`src/rtl/cla_serial_adder_pkg.sv`:
```
// rtl/cla_serial_adder_pkg.sv - shared constants for the nibble-serial adder
package cla_serial_adder_pkg;

  localparam int NIBBLE_W = 4;

  localparam logic [1:0] IDLE = 2'd0;
  localparam logic [1:0] RUN  = 2'd1;
  localparam logic [1:0] DONE = 2'd2;

  function automatic int nibble_count(input int width);
    return width / NIBBLE_W;
  endfunction

endpackage

```
`src/rtl/cla_serial_adder_if.sv`:
```
// rtl/cla_serial_adder_if.sv - operand/result handshake bundle for the serial adder
interface cla_serial_adder_if #(
  parameter int WIDTH = 16
);
  logic             in_valid;
  logic             in_ready;
  logic [WIDTH-1:0] a;
  logic [WIDTH-1:0] b;
  logic             cin;
  logic             sub;
  logic             out_valid;
  logic             out_ready;
  logic [WIDTH-1:0] sum;
  logic             cout;
  logic             ovf;

  modport master (
    output in_valid, a, b, cin, sub, out_ready,
    input  in_ready, out_valid, sum, cout, ovf
  );

  modport slave (
    input  in_valid, a, b, cin, sub, out_ready,
    output in_ready, out_valid, sum, cout, ovf
  );
endinterface

```
`src/rtl/cla_nibble_gp.sv`:
```
// rtl/cla_nibble_gp.sv - per-nibble generate/propagate and sum formation
module cla_nibble_gp (
  input  logic [3:0] a4,
  input  logic [3:0] b4,
  input  logic [3:0] carry,
  input  logic       carry_in,
  output logic [3:0] g4,
  output logic [3:0] p4,
  output logic [3:0] sum4
);

  assign g4 = a4 & b4;
  assign p4 = a4 | b4;
  // p is OR-based, so p^g recovers a^b before folding in the incoming carry
  assign sum4 = p4 ^ g4 ^ {carry[2:0], carry_in};

endmodule

```
`src/rtl/uat.sv`:
```
// rtl/uat.sv - 4-bit lookahead carry unit: carry vector from generate/propagate
module uat (
  input  logic [3:0] g_in,
  input  logic [3:0] p_in,
  input  logic       carry_in,
  output logic [3:0] carry
);

  assign carry[0] = g_in[0] | (p_in[0] & carry_in);
  assign carry[1] = g_in[1] | (p_in[1] & g_in[0]) | (p_in[1] & p_in[0] & carry_in);
  assign carry[2] = g_in[2] | (p_in[2] & g_in[1]) | (p_in[2] & p_in[1] & g_in[0])
                  | (p_in[2] & p_in[1] & p_in[0] & carry_in);
  assign carry[3] = g_in[3] | (p_in[3] & g_in[2]) | (p_in[3] & p_in[2] & g_in[1])
                  | (p_in[3] & p_in[2] & p_in[1] & g_in[0])
                  | (p_in[3] & p_in[2] & p_in[1] & p_in[0] & carry_in);

endmodule

```
`src/rtl/cla_serial_adder.sv`:
```
// rtl/cla_serial_adder.sv - nibble-serial add/subtract with valid/ready on both sides
module cla_serial_adder
  import cla_serial_adder_pkg::*;
#(
  parameter int WIDTH = 16
) (
  input logic              clk,
  input logic              rst_n,
  cla_serial_adder_if.slave bus
);

  localparam int NIBBLES = nibble_count(WIDTH);
  localparam int IDX_W   = (NIBBLES > 1) ? $clog2(NIBBLES) : 1;
  localparam logic [IDX_W-1:0] LAST_IDX = IDX_W'(NIBBLES - 1);

  logic [1:0]                       state;
  logic [IDX_W-1:0]                 index;
  logic [NIBBLES-1:0][NIBBLE_W-1:0] a_q;
  logic [NIBBLES-1:0][NIBBLE_W-1:0] b_q;
  logic [NIBBLES-1:0][NIBBLE_W-1:0] sum_q;
  logic                             carry_q;
  logic                             cout_q;
  logic                             ovf_q;
  logic [NIBBLE_W-1:0]              g;
  logic [NIBBLE_W-1:0]              p;
  logic [NIBBLE_W-1:0]              c;
  logic [NIBBLE_W-1:0]              s;

  cla_nibble_gp u_gp (
    .a4       (a_q[index]),
    .b4       (b_q[index]),
    .carry    (c),
    .carry_in (carry_q),
    .g4       (g),
    .p4       (p),
    .sum4     (s)
  );

  uat u_uat (
    .g_in     (g),
    .p_in     (p),
    .carry_in (carry_q),
    .carry    (c)
  );

  assign bus.in_ready  = (state == IDLE);
  assign bus.out_valid = (state == DONE);
  assign bus.sum       = sum_q;
  assign bus.cout      = cout_q;
  assign bus.ovf       = ovf_q;

  always_ff @(posedge clk or negedge rst_n) begin
    if (!rst_n) begin
      state   <= IDLE;
      index   <= '0;
      a_q     <= '0;
      b_q     <= '0;
      sum_q   <= '0;
      carry_q <= 1'b0;
      cout_q  <= 1'b0;
      ovf_q   <= 1'b0;
    end else begin
      case (state)
        IDLE: begin
          if (bus.in_valid) begin
            a_q     <= bus.a;
            b_q     <= bus.sub ? ~bus.b : bus.b;
            carry_q <= bus.sub | bus.cin;
            sum_q   <= '0;
            index   <= '0;
            state   <= RUN;
          end
        end
        RUN: begin
          sum_q[index] <= s;
          carry_q      <= c[3];
          // index returns to zero here so it is already clear when IDLE is reached
          if (index == LAST_IDX) begin
            cout_q <= c[3];
            ovf_q  <= c[2] ^ c[3];
            index  <= '0;
            state  <= DONE;
          end else begin
            index <= index + 1'b1;
          end
        end
        DONE: begin
          if (bus.out_ready) begin
            state <= IDLE;
          end
        end
        default: state <= IDLE;
      endcase
    end
  end

endmodule

```
`src/flat_wrapper.sv`:
```
// flat-port wrapper written by rule: the top's interface ports become plain ports
module cla_serial_adder_flat import cla_serial_adder_pkg::*;
#(
  parameter int WIDTH = 16
)
  (clk, rst_n, bus_in_valid, bus_a, bus_b, bus_cin, bus_sub, bus_out_ready, bus_in_ready, bus_out_valid, bus_sum, bus_cout, bus_ovf);
  cla_serial_adder_if #(.WIDTH(WIDTH)) bus_i ();
  input logic clk;
  input logic rst_n;
  input wire logic [$bits(bus_i.in_valid)-1:0] bus_in_valid;
  input wire logic [$bits(bus_i.a)-1:0] bus_a;
  input wire logic [$bits(bus_i.b)-1:0] bus_b;
  input wire logic [$bits(bus_i.cin)-1:0] bus_cin;
  input wire logic [$bits(bus_i.sub)-1:0] bus_sub;
  input wire logic [$bits(bus_i.out_ready)-1:0] bus_out_ready;
  output wire logic [$bits(bus_i.in_ready)-1:0] bus_in_ready;
  output wire logic [$bits(bus_i.out_valid)-1:0] bus_out_valid;
  output wire logic [$bits(bus_i.sum)-1:0] bus_sum;
  output wire logic [$bits(bus_i.cout)-1:0] bus_cout;
  output wire logic [$bits(bus_i.ovf)-1:0] bus_ovf;
  assign bus_i.in_valid = bus_in_valid;
  assign bus_i.a = bus_a;
  assign bus_i.b = bus_b;
  assign bus_i.cin = bus_cin;
  assign bus_i.sub = bus_sub;
  assign bus_i.out_ready = bus_out_ready;
  assign bus_in_ready = bus_i.in_ready;
  assign bus_out_valid = bus_i.out_valid;
  assign bus_sum = bus_i.sum;
  assign bus_cout = bus_i.cout;
  assign bus_ovf = bus_i.ovf;
  cla_serial_adder #(.WIDTH(WIDTH)) u_core (.clk(clk), .rst_n(rst_n), .bus(bus_i));
endmodule
```
`config.mk`:
```
export PLATFORM = asap7
export DESIGN_NAME = cla_serial_adder_flat
export DESIGN_NICKNAME = d
export VERILOG_FILES = /design/src/rtl/cla_serial_adder_pkg.sv /design/src/rtl/cla_serial_adder_if.sv /design/src/rtl/cla_nibble_gp.sv /design/src/rtl/uat.sv /design/src/rtl/cla_serial_adder.sv /design/src/flat_wrapper.sv
export SDC_FILE = /design/constraint.sdc
export NUM_CORES = 1
export LEC_CHECK = 0
export BUFFER_PORTS_ARGS = -buffer_cell BUFx2_ASAP7_75t_R
export CORE_ASPECT_RATIO = 1.1
export CORE_MARGIN = 1
export CORE_UTILIZATION = 45
export CORNER = WC
export CTS_CLUSTER_SIZE = 24
export DETAILED_ROUTE_END_ITERATION = 8
export HOLD_SLACK_MARGIN = 2.0
export PLACE_DENSITY = 0.67
export SLEW_MARGIN = 0
export SYNTH_ARGS = -nofsm -noshare
export SYNTH_HDL_FRONTEND = slang
export SYNTH_SLANG_ARGS = --single-unit
export TNS_END_PERCENT = 50
```
`constraint.sdc`:
```
# times in ps, capacitances in fF
create_clock -name clk -period 1800 [get_ports clk]
set_input_delay 180 -clock clk [delete_from_list [all_inputs] [get_ports clk]]
set_output_delay 180 -clock clk [all_outputs]
set_load 0.5 [all_outputs]
```
**After elaboration in Yosys (flattened, before gate mapping)**

Index checks and enable logic that the tools add are counted.

- $add $sub $neg: 1
- Magnitude comparators: 2
- Equality and inequality tests: 6
- Mux-type cells: 19
- Bitwise logic cells: 33
- Reduce and logical (&&, ||, !) cells: 7

Operator list:

| kind | count |
|---|---|
| 16-bit 2-to-1 mux | 2 |
| 16-bit one-hot mux with 2 select lines | 1 |
| 1-bit bitwise AND | 16 |
| 4-bit binary-select mux with 2-bit select | 2 |
| 16-bit bitwise mux | 1 |
| 16-bit inverter | 1 |
| 4-bit 2-to-1 mux | 3 |
| 1-bit bitwise OR | 11 |
| 2-bit 2-to-1 mux | 5 |
| 4-bit demux with 2-bit select | 1 |
| 4-bit XOR | 2 |
| 2-bit one-hot mux with 3 select lines | 1 |
| 2-bit AND reduction | 3 |
| 4-bit bitwise AND | 1 |
| 2-bit equality test (second input constant) | 2 |
| 2-bit inequality test (second input constant) | 2 |
| 4-bit bitwise OR | 1 |
| 2-bit one-hot mux with 2 select lines | 1 |
| 2-bit by 3-bit less-than comparator with 1-bit output (second input constant) | 1 |
| 3-bit AND reduction | 1 |
| 2-bit by 1-bit adder with 2-bit output (second input constant) | 1 |
| 2-bit by 1-bit equality test with 1-bit output (second input constant) | 1 |
| 2-bit by 1-bit >= comparator with 1-bit output (second input constant) | 1 |
| 2-bit logical NOT | 1 |
| other kinds (6) | 6 |

- Bits in registers: 55
- Input bits: 38
- Output and inout port bits: 20

**Depth between registers and ports, before layout**

Gate-level depths: netlist of run 1.

- Word-level depth: 10
- Gate-level depth with buffers: 12

**Cells and area by module**

Synthesis of run 1 repeated with hierarchy kept, for this count alone.

- Cells, all modules: 304
- Area total of the unflattened synthesis: 44.936 sq um

Modules (own cells, without submodules):

| module | times used | cells each | area an instance (sq um) |
|---|---|---|---|
| cla_serial_adder | 1 | 282 | 42.049 |
| cla_nibble_gp | 1 | 16 | 2.216 |
| uat | 1 | 6 | 0.671 |

**Least setup slack after synthesis of run 1**

Ideal clock, no wire load.

- Path type: register to register
- Start point: register u_core.index[0]
- End point: register u_core.ovf_q, in the netlist u_core.bus.ovf
- Arrival: 560.1 ps
- Required time: 1,764.1 ps
- Path slack: 1,203.9 ps
- Stages on the path, launching flop included: 13
- Path buffers: 4
- Clock period less this slack: 596.1 ps
- Cells stage by stage: DFFASRHQNx1 -> BUFx6f -> BUFx2 -> BUFx2 -> OR2x2 -> OAI21x1 -> AO21x1 -> FAx1 -> INVx1 -> AO221x1 -> BUFx6f -> AND5x1 -> AO221x1

- Word-level cells in the longest chain between the ends: 9
- Elaborated cells between the ends (all ways): 28

RTL lines:

| element | line | RTL |
|---|---|---|
| from (decl) | cla_serial_adder.sv:17 | `logic [IDX_W-1:0] index;` |
| from (signal assigned) | cla_serial_adder.sv:84 | `index <= index + 1'b1;` |
| 4-bit binary-select mux with 2-bit select (on tied branches) | cla_serial_adder.sv:30, cla_serial_adder.sv:31 |  |
| 4-bit 2-to-1 mux (on tied branches) | cla_serial_adder.sv:30, cla_serial_adder.sv:31 |  |
| 4-bit bitwise OR or 4-bit bitwise AND (tied branches) | cla_nibble_gp.sv:13, cla_nibble_gp.sv:12 |  |
| 1-bit bitwise AND (on tied branches) | uat.sv:13, uat.sv:14, uat.sv:15 |  |
| 1-bit bitwise OR, or another cell as far along (2 in a row) | uat.sv:13 | `assign carry[3] = g_in[3] \| (p_in[3] & g_in[2]) \| (p_in[3] & p_in[2] & g_in[1])` |
| 1-bit bitwise OR or 1-bit bitwise AND (tied branches) | uat.sv:14, uat.sv:15 |  |
| 1-bit bitwise OR | uat.sv:15 | `\| (p_in[3] & p_in[2] & p_in[1] & p_in[0] & carry_in);` |
| 1-bit XOR | cla_serial_adder.sv:80 | `ovf_q <= c[2] ^ c[3];` |
| to (signal assigned) | cla_serial_adder.sv:80 |  |
| to (decl) | cla_serial_adder.sv:23 | `logic ovf_q;` |

Several ways; a longest one is shown, not always the timed one. The select of a mux whose other input is x is not followed.
A chain may end at the register's enable or synchronous reset.

**Worst setup path after layout of run 1**

Same ends and word-level chain as after synthesis.

==> out/qor.csv, run 1 <==
stage,metric,value,unit
die,floorplan die height,12.6,microns
clock_network,hold-fix buffers at CTS,0,
yosys,XOR/XNOR share of the synthesized area,6.65,%
yosys,simple-gate area share of the yosys netlist,19.0,%
outcome,result of the run,finished clean,
clock_network,Clock Tree Buf Depth,2,
die,Initial Utilization,46.7,%
worst_hold_path,WHS Path Cells,1,
die,CORE AREA,98.1,sq um
pwr,PwrDens,3250,nW/um^2
global_route,number of global-route vias before repair,2871,
yosys,Adder-Cell Fraction of Synth Area,0.891,%
setup_path,worst path arrival time,739,ps
setup_path,critical path class,reg -> reg,
placed_design,Placer Congestion,0.580,
global_route,first-pass GRT wire length,1.35,mm
final_layout,Final Util,54.5,%
clock_network,Clock Sinks,55,
pwr,maximum VDD drop,972,uV
timing,Final Hold Fails,0,
routing,Routed Antenna Nets,0,
run,Max Cap Viol,0,
timing,Final Max Slew Viols,0,
die,Die W,11.6,microns
pwr,Lkg Pwr,459,nW
final_layout,share of layout cells above drive strength 1,33.6,%
final_layout,area delta synth->final,16.7,%
timing,period utilization,37.7,%
routing,DRT Pass-1 Iters,3,
yosys,synthesized cell area,45.8,sq um
clock_network,post-CTS resize count,0,
routing,routed vias,2987,
setup_path,R2R depth,9,
placed_design,hpwl dp,633,microns
yosys,complex-gate fraction of the synthesized area,19.8,%
final_layout,Fillers,575,
yosys,synth unique cells,28,
yosys,dominant combinational cell family by area after synthesis,compound AO/OA/AOI/OAI gates,
timing,RSZ-0062 raised after global routing,no,
final_layout,"leading cell type in the layout, fill and taps excluded",BUFx2,
clock_network,htree depth,2,
yosys,yosys warns,1,
final_layout,most frequent cells in the layout,"66 x BUFx2, 55 x DFFASRHQNx1, 55 x TIEHIx1",
routing,DR WL M3,403,microns
global_route,largest net degree at the start of global routing,35,
global_route,Total GRT Usage,7.07,%
yosys,Synth Register Bits,55,
setup_path,element type at the critical path end,flop,
routing,M2 WL,318,microns
global_route,GRT overflow,0,
timing,fmax,1480,MHz
routing,final wirelength,819,microns
setup_path,"setup slack, reg-to-reg",1122,ps
clock_network,Post CTS Setup Buffer Count,0,
clock_network,Root Buffer,BUFx2,
timing,Relative slew margins,23.9,%
routing,DRC,0,
yosys,post-synthesis sequential area ratio,45.5,%
final_layout,Reg area,20.8,sq um
die,number of I/O pins,58,
timing,final setup fails,0,
timing,setup TNS,0,ps
clock_network,CTS tree,built,
routing,drt wl/cell,1.65,microns
worst_hold_path,Hold WC Path Type,reg -> reg,
routing,DR vias/cell,6.02,
final_layout,area of the multi-input gates,21.2,sq um
clock_network,Clock transition at path regs,71,ps
routing,Iter 0 DRT Violations,45,
yosys,Synth Instances,319,
clock_network,CTS Buf Count,5,
timing,Hold Worst Slack,83.1,ps
routing,Routed M4 length,67,microns
setup_path,Worst Setup Start Kind,flop,
clock_network,Worst-Skew Late Latency,88,ps
yosys,syn avg cell area,0.144,sq um
timing,Setup Skew,8.60,ps
placed_design,Buffers on Ports,57,
timing,fin crit period,678,ps
die,Rows,38,
setup_path,WP data required,1861,ps
final_layout,n_diodes,0,
timing,actual slew at the worst max-slew pin,243,ps
final_layout,nets@finish,460,
die,DIE AREA,146,sq um
setup_path,CP max FO,34,
## area by class of cell
cell class / count / area share (%)
clock buffer: 6 / 0.818
clock inverter: 1 / 0.136
inverter: 42 / 3.43
multi-input combinational: 200 / 39.7
sequential: 55 / 39.0
tap: 76 / 4.14
tie: 55 / 4.50
timing repair buffer: 61 / 8.34
## power by group
group          total (mW)  switching [mW]  internal [mW]
combinational       0.106          0.0565         0.0491
clock              0.0112         0.00828        0.00287
sequential         0.0567         0.00934         0.0473
total               0.174          0.0741         0.0993
## worst max-delay path, cell delays in order (launching register included)
cell         delay, ps
DFFASRHQNx1         95
BUFx2              109
INVx1               90
OAI21x1             35
AO21x1              43
FAx1                46
INVx1               23
AO221x1             94
AND5x1              79
AO221x1             32
## per-layer routing
layer / track usage [%] / vias to the layer above / share of wire, %
M2: 15.4 / 1627 / 39
M4: 2.40 / 35 / 8.2
M6: 0 / 0 / 0
M5: 2.30 / 0 / 3.7
M7: 0 / - / 0
M1: - / 1180 / -
M3: 14.5 / 145 / 49
## synth_stat cells, drive strengths merged
cell type,number,share of area (%)
AND3,6,1.1
NOR2,19,3.6
AO31,1,0.51
OR4,2,0.45
OA21,20,4.5
AO221,2,0.64
XNOR2,8,2.8
AND2,11,2.1
AND4,4,0.89
BUF,21,4.1
OR2,8,1.5
AO21,25,4.8
OR3,14,2.7
AOI211,4,1.5
OA22,1,0.32
INV,42,4.0
OAI22,7,2.2
OAI21,8,2.0
TIEHI,1,0.095
DFFASRHQN,55,45
FA,2,0.89
OA211,13,3.3
NAND2,33,6.3
AND5,1,0.25
XOR2,11,3.8
## sequential cells by signal, summed over array words and instances (netlist names)
register and cells:
u_core.a_q 16, u_core.b_q 16, u_core.bus.sum 16, u_core.index 2
u_core.state 2, u_core.bus.cout 1, u_core.bus.ovf 1, u_core.carry_q 1
## per-stage QoR
step                      power (mW)  setup WS, ps  instance area [sq um]  instances
after global placement         0.162          1146                   53.0        489
after detailed placement       0.164          1133                   53.0        489
after CTS                      0.174          1124                   53.5        496
after global routing           0.181          1090                   53.5        496
after floorplan                0.154          1204                   48.2        373
final                          0.174          1122                   53.5        496
## path summary, 6_finish.rpt
check                                     to               from
min                        u_core.bus.sum[6]  u_core.bus.sum[6]
max                           u_core.bus.ovf    u_core.index[0]
max in group asynchronous     u_core.a_q[15]              rst_n
max reg2reg                   u_core.bus.ovf    u_core.index[0]
min reg2reg                u_core.bus.sum[6]  u_core.bus.sum[6]
min in group asynchronous      u_core.a_q[8]              rst_n
## cells by family after synthesis
family | count (synthesis)
buffers and inverters | 63
other | 1
adders and majority gates | 2
AOI/OAI and AO/OA | 81
and+or+nand+nor | 98
xor gates and xnor gates | 19
DFF | 55
No activity file was read; power rests on OpenSTA's default activity.
==> run 2, diff against run 1 <==
clock period = 669 ps   (was 1800 ps; I/O delays follow)
==> out/qor.csv, run 2 (synthesis gave the netlist of run 1 again) <==
stage,metric,value,unit,change
routing,Iter 0 DRT Violations,116,,was 45
die,Initial Utilization,46.7,%,unchanged
setup_path,CP startpoint,u_core.index[0],,unchanged
run,Max Cap Viol,0,,unchanged
timing,fin crit period,566,ps,was 678 ps
placed_design,Placed Cells,491,,was 489
clock_network,Post CTS Setup Buffer Count,0,,unchanged
clock_network,post-CTS resize count,0,,unchanged
clock_network,htree depth,2,,unchanged
timing,final setup fails,0,,unchanged
die,DIE AREA,146,sq um,unchanged
timing,Setup Skew,12.0,ps,was 8.60 ps
timing,Hold Worst Slack,8.88,ps,was 83.1 ps
timing,Final Hold Fails,0,,unchanged
routing,drt wl/cell,1.62,microns,was 1.65 microns
pwr,Total Power,0.477,mW,was 0.174 mW
clock_network,Worst-Skew Late Latency,93,ps,was 88 ps
setup_path,"setup slack, reg-to-reg",103,ps,was 1122 ps
setup_path,WP data required,733,ps,was 1861 ps
pwr,Lkg Pwr,482,nW,was 459 nW
timing,RSZ-0062 raised after global routing,no,,unchanged
setup_path,R2R depth,9,,unchanged
placed_design,Buffers on Ports,57,,unchanged
final_layout,"leading cell type in the layout, fill and taps excluded",BUFx2,,unchanged
clock_network,Root Buffer,BUFx2,,unchanged
setup_path,Worst Setup Start Kind,flop,,unchanged
timing,period utilization,84.6,%,was 37.7%
routing,Routed M4 length,70,microns,was 67 microns
global_route,number of global-route vias before repair,3012,,was 2871
pwr,PwrDens,8650,nW/um^2,was 3250 nW/um^2
setup_path,element type at the critical path end,flop,,unchanged
placed_design,hpwl dp,643,microns,was 633 microns
clock_network,Clock transition at path regs,80,ps,was 71 ps
die,number of I/O pins,58,,unchanged
setup_path,Reg-to-Reg Start,u_core.index[0],,unchanged
outcome,result of the run,finished clean,,unchanged
timing,setup TNS,0,ps,unchanged
pwr,Gate power share,60.5,%,was 60.9%
final_layout,n_diodes,0,,unchanged
routing,DRT Pass-1 Iters,4,,was 3
routing,DRC,0,,unchanged
routing,DR WL M3,414,microns,was 403 microns
clock_network,CTS tree,built,,unchanged
timing,actual slew at the worst max-slew pin,257,ps,was 243 ps
setup_path,CP max FO,11,,was 34
die,CORE AREA,98.1,sq um,unchanged
die,Die W,11.6,microns,unchanged
final_layout,area delta synth->final,20.5,%,was 16.7%
routing,routed vias,3058,,was 2987
clock_network,CTS Buf Count,5,,unchanged
timing,Setup WS post-layout,103,ps,was 1122 ps
timing,Final Max Slew Viols,0,,unchanged
global_route,largest net degree at the start of global routing,40,,was 35
global_route,first-pass GRT wire length,1.41,mm,was 1.35 mm
setup_path,critical path class,reg -> reg,,unchanged
routing,final wirelength,831,microns,was 819 microns
routing,DR vias/cell,5.96,,was 6.02
pwr,sequential share of power,31.5,%,was 32.6%
final_layout,area of the multi-input gates,21.2,sq um,unchanged
global_route,GRT overflow,0,,unchanged
routing,M2 WL,315,microns,was 318 microns
final_layout,Reg area,20.8,sq um,unchanged
die,floorplan die height,12.6,microns,unchanged
final_layout,Fillers,578,,was 575
placed_design,Setup WS pre-CTS,116,ps,was 1133 ps
final_layout,Non-Filler Instances,513,,was 496
clock_network,Clock Tree Buf Depth,2,,unchanged
timing,fmax,1770,MHz,was 1480 MHz
pwr,maximum VDD drop,2720,uV,was 972 uV
routing,Routed Antenna Nets,0,,unchanged
final_layout,nets@finish,476,,was 460
final_layout,most frequent cells in the layout,"79 x BUFx2, 55 x DFFASRHQNx1, 55 x TIEHIx1",,"was 66 x BUFx2, 55 x DFFASRHQNx1, 55 x TIEHIx1"
placed_design,Placer Congestion,0.567,,was 0.580
final_layout,share of layout cells above drive strength 1,36.2,%,was 33.6%
setup_path,Worst R2R End,u_core.bus.ovf,,unchanged
pwr,Int Power,0.274,mW,was 0.0993 mW
pwr,switching power share of the total,42.5,%,was 42.6%
die,Rows,38,,unchanged
global_route,Total GRT Usage,7.28,%,was 7.07%
setup_path,worst setup path endpoint,u_core.bus.ovf,,unchanged
timing,Relative slew margins,19.6,%,was 23.9%
pwr,clock group share of total power,8.0,%,was 6.4%
clock_network,Clock Sinks,55,,unchanged
setup_path,worst path arrival time,630,ps,was 739 ps
worst_hold_path,Hold WC Path Type,in -> async,,was reg -> reg
pwr,Psw,0.203,mW,was 0.0741 mW
-- run 2: cell types whose count changed in the layout (fill, tap and decap cells not counted), sizes merged --
cell	delta
CKINVDC	+1
BUF	+16
-- run 2: stage by stage --
step / instance area, sq um / util (%)
2_1_floorplan: 48.2 / -
3_3_place_gp: 53.2 / 54.2
3_5_place_dp: 53.2 / 54.2
4_1_cts: 55.1 / 56.1
5_1_grt: 55.2 / 56.3
6_report: 55.2 / 56.3
-- run 2: worst min-delay path by stage --
stage                                  from                  to  cells after the start
after floorplan                       rst_n       u_core.a_q[0]                      0
after global placement    u_core.bus.sum[6]   u_core.bus.sum[6]                      1
after detailed placement  u_core.bus.sum[4]   u_core.bus.sum[4]                      1
after CTS                         bus_a[13]      u_core.a_q[13]                      3
after global routing               bus_a[9]       u_core.a_q[9]                      3
final                                 rst_n  u_core.bus.sum[11]                      2
-- run 2: worst max-delay path, stage by stage, from the launching register on --
cell and delay (ps):
DFFASRHQNx1 103, BUFx2 50, INVx1 47, OAI21x1 28
AO21x1 41, FAx1 45, INVx1 22, AO221x1 91
AND5x1 78, AO221x1 32
-- run 2: what timing repair did --
action / 4_1_cts / 5_1_grt
setup endpoints to repair: 0 / 0
hold buffers: 12 / 2
hold endpoints to repair: 49 / 2
-- run 2: layout make-up --
type / count / share of cell area, %
Clock buffer: 6 / 1.03
Multi-Input combinational cell: 200 / 38.4
Sequential cell: 55 / 37.8
Inverter: 42 / 3.33
Tie cell: 55 / 4.36
Tap cell: 76 / 4.01
Clock inverter: 2 / 0.766
Timing Repair Buffer: 77 / 10.3
-- run 2: power groups by stage --
stage          Sequential, mW  Combinational, mW  Clock (mW)
3_3_place_gp            0.153              0.284           0
6_report                0.150              0.289      0.0383
3_5_place_dp            0.153              0.288           0
2_1_floorplan           0.148              0.264           0
4_1_cts                 0.151              0.290      0.0391
5_1_grt                 0.153              0.305      0.0412
-- run 2: metal layers --
metal	track usage [%]	part of all wire [%]
M2	16.3	38
M3	14.8	50
M4	2.27	8.4
M5	2.30	3.7
M6	0	0
M7	0	0
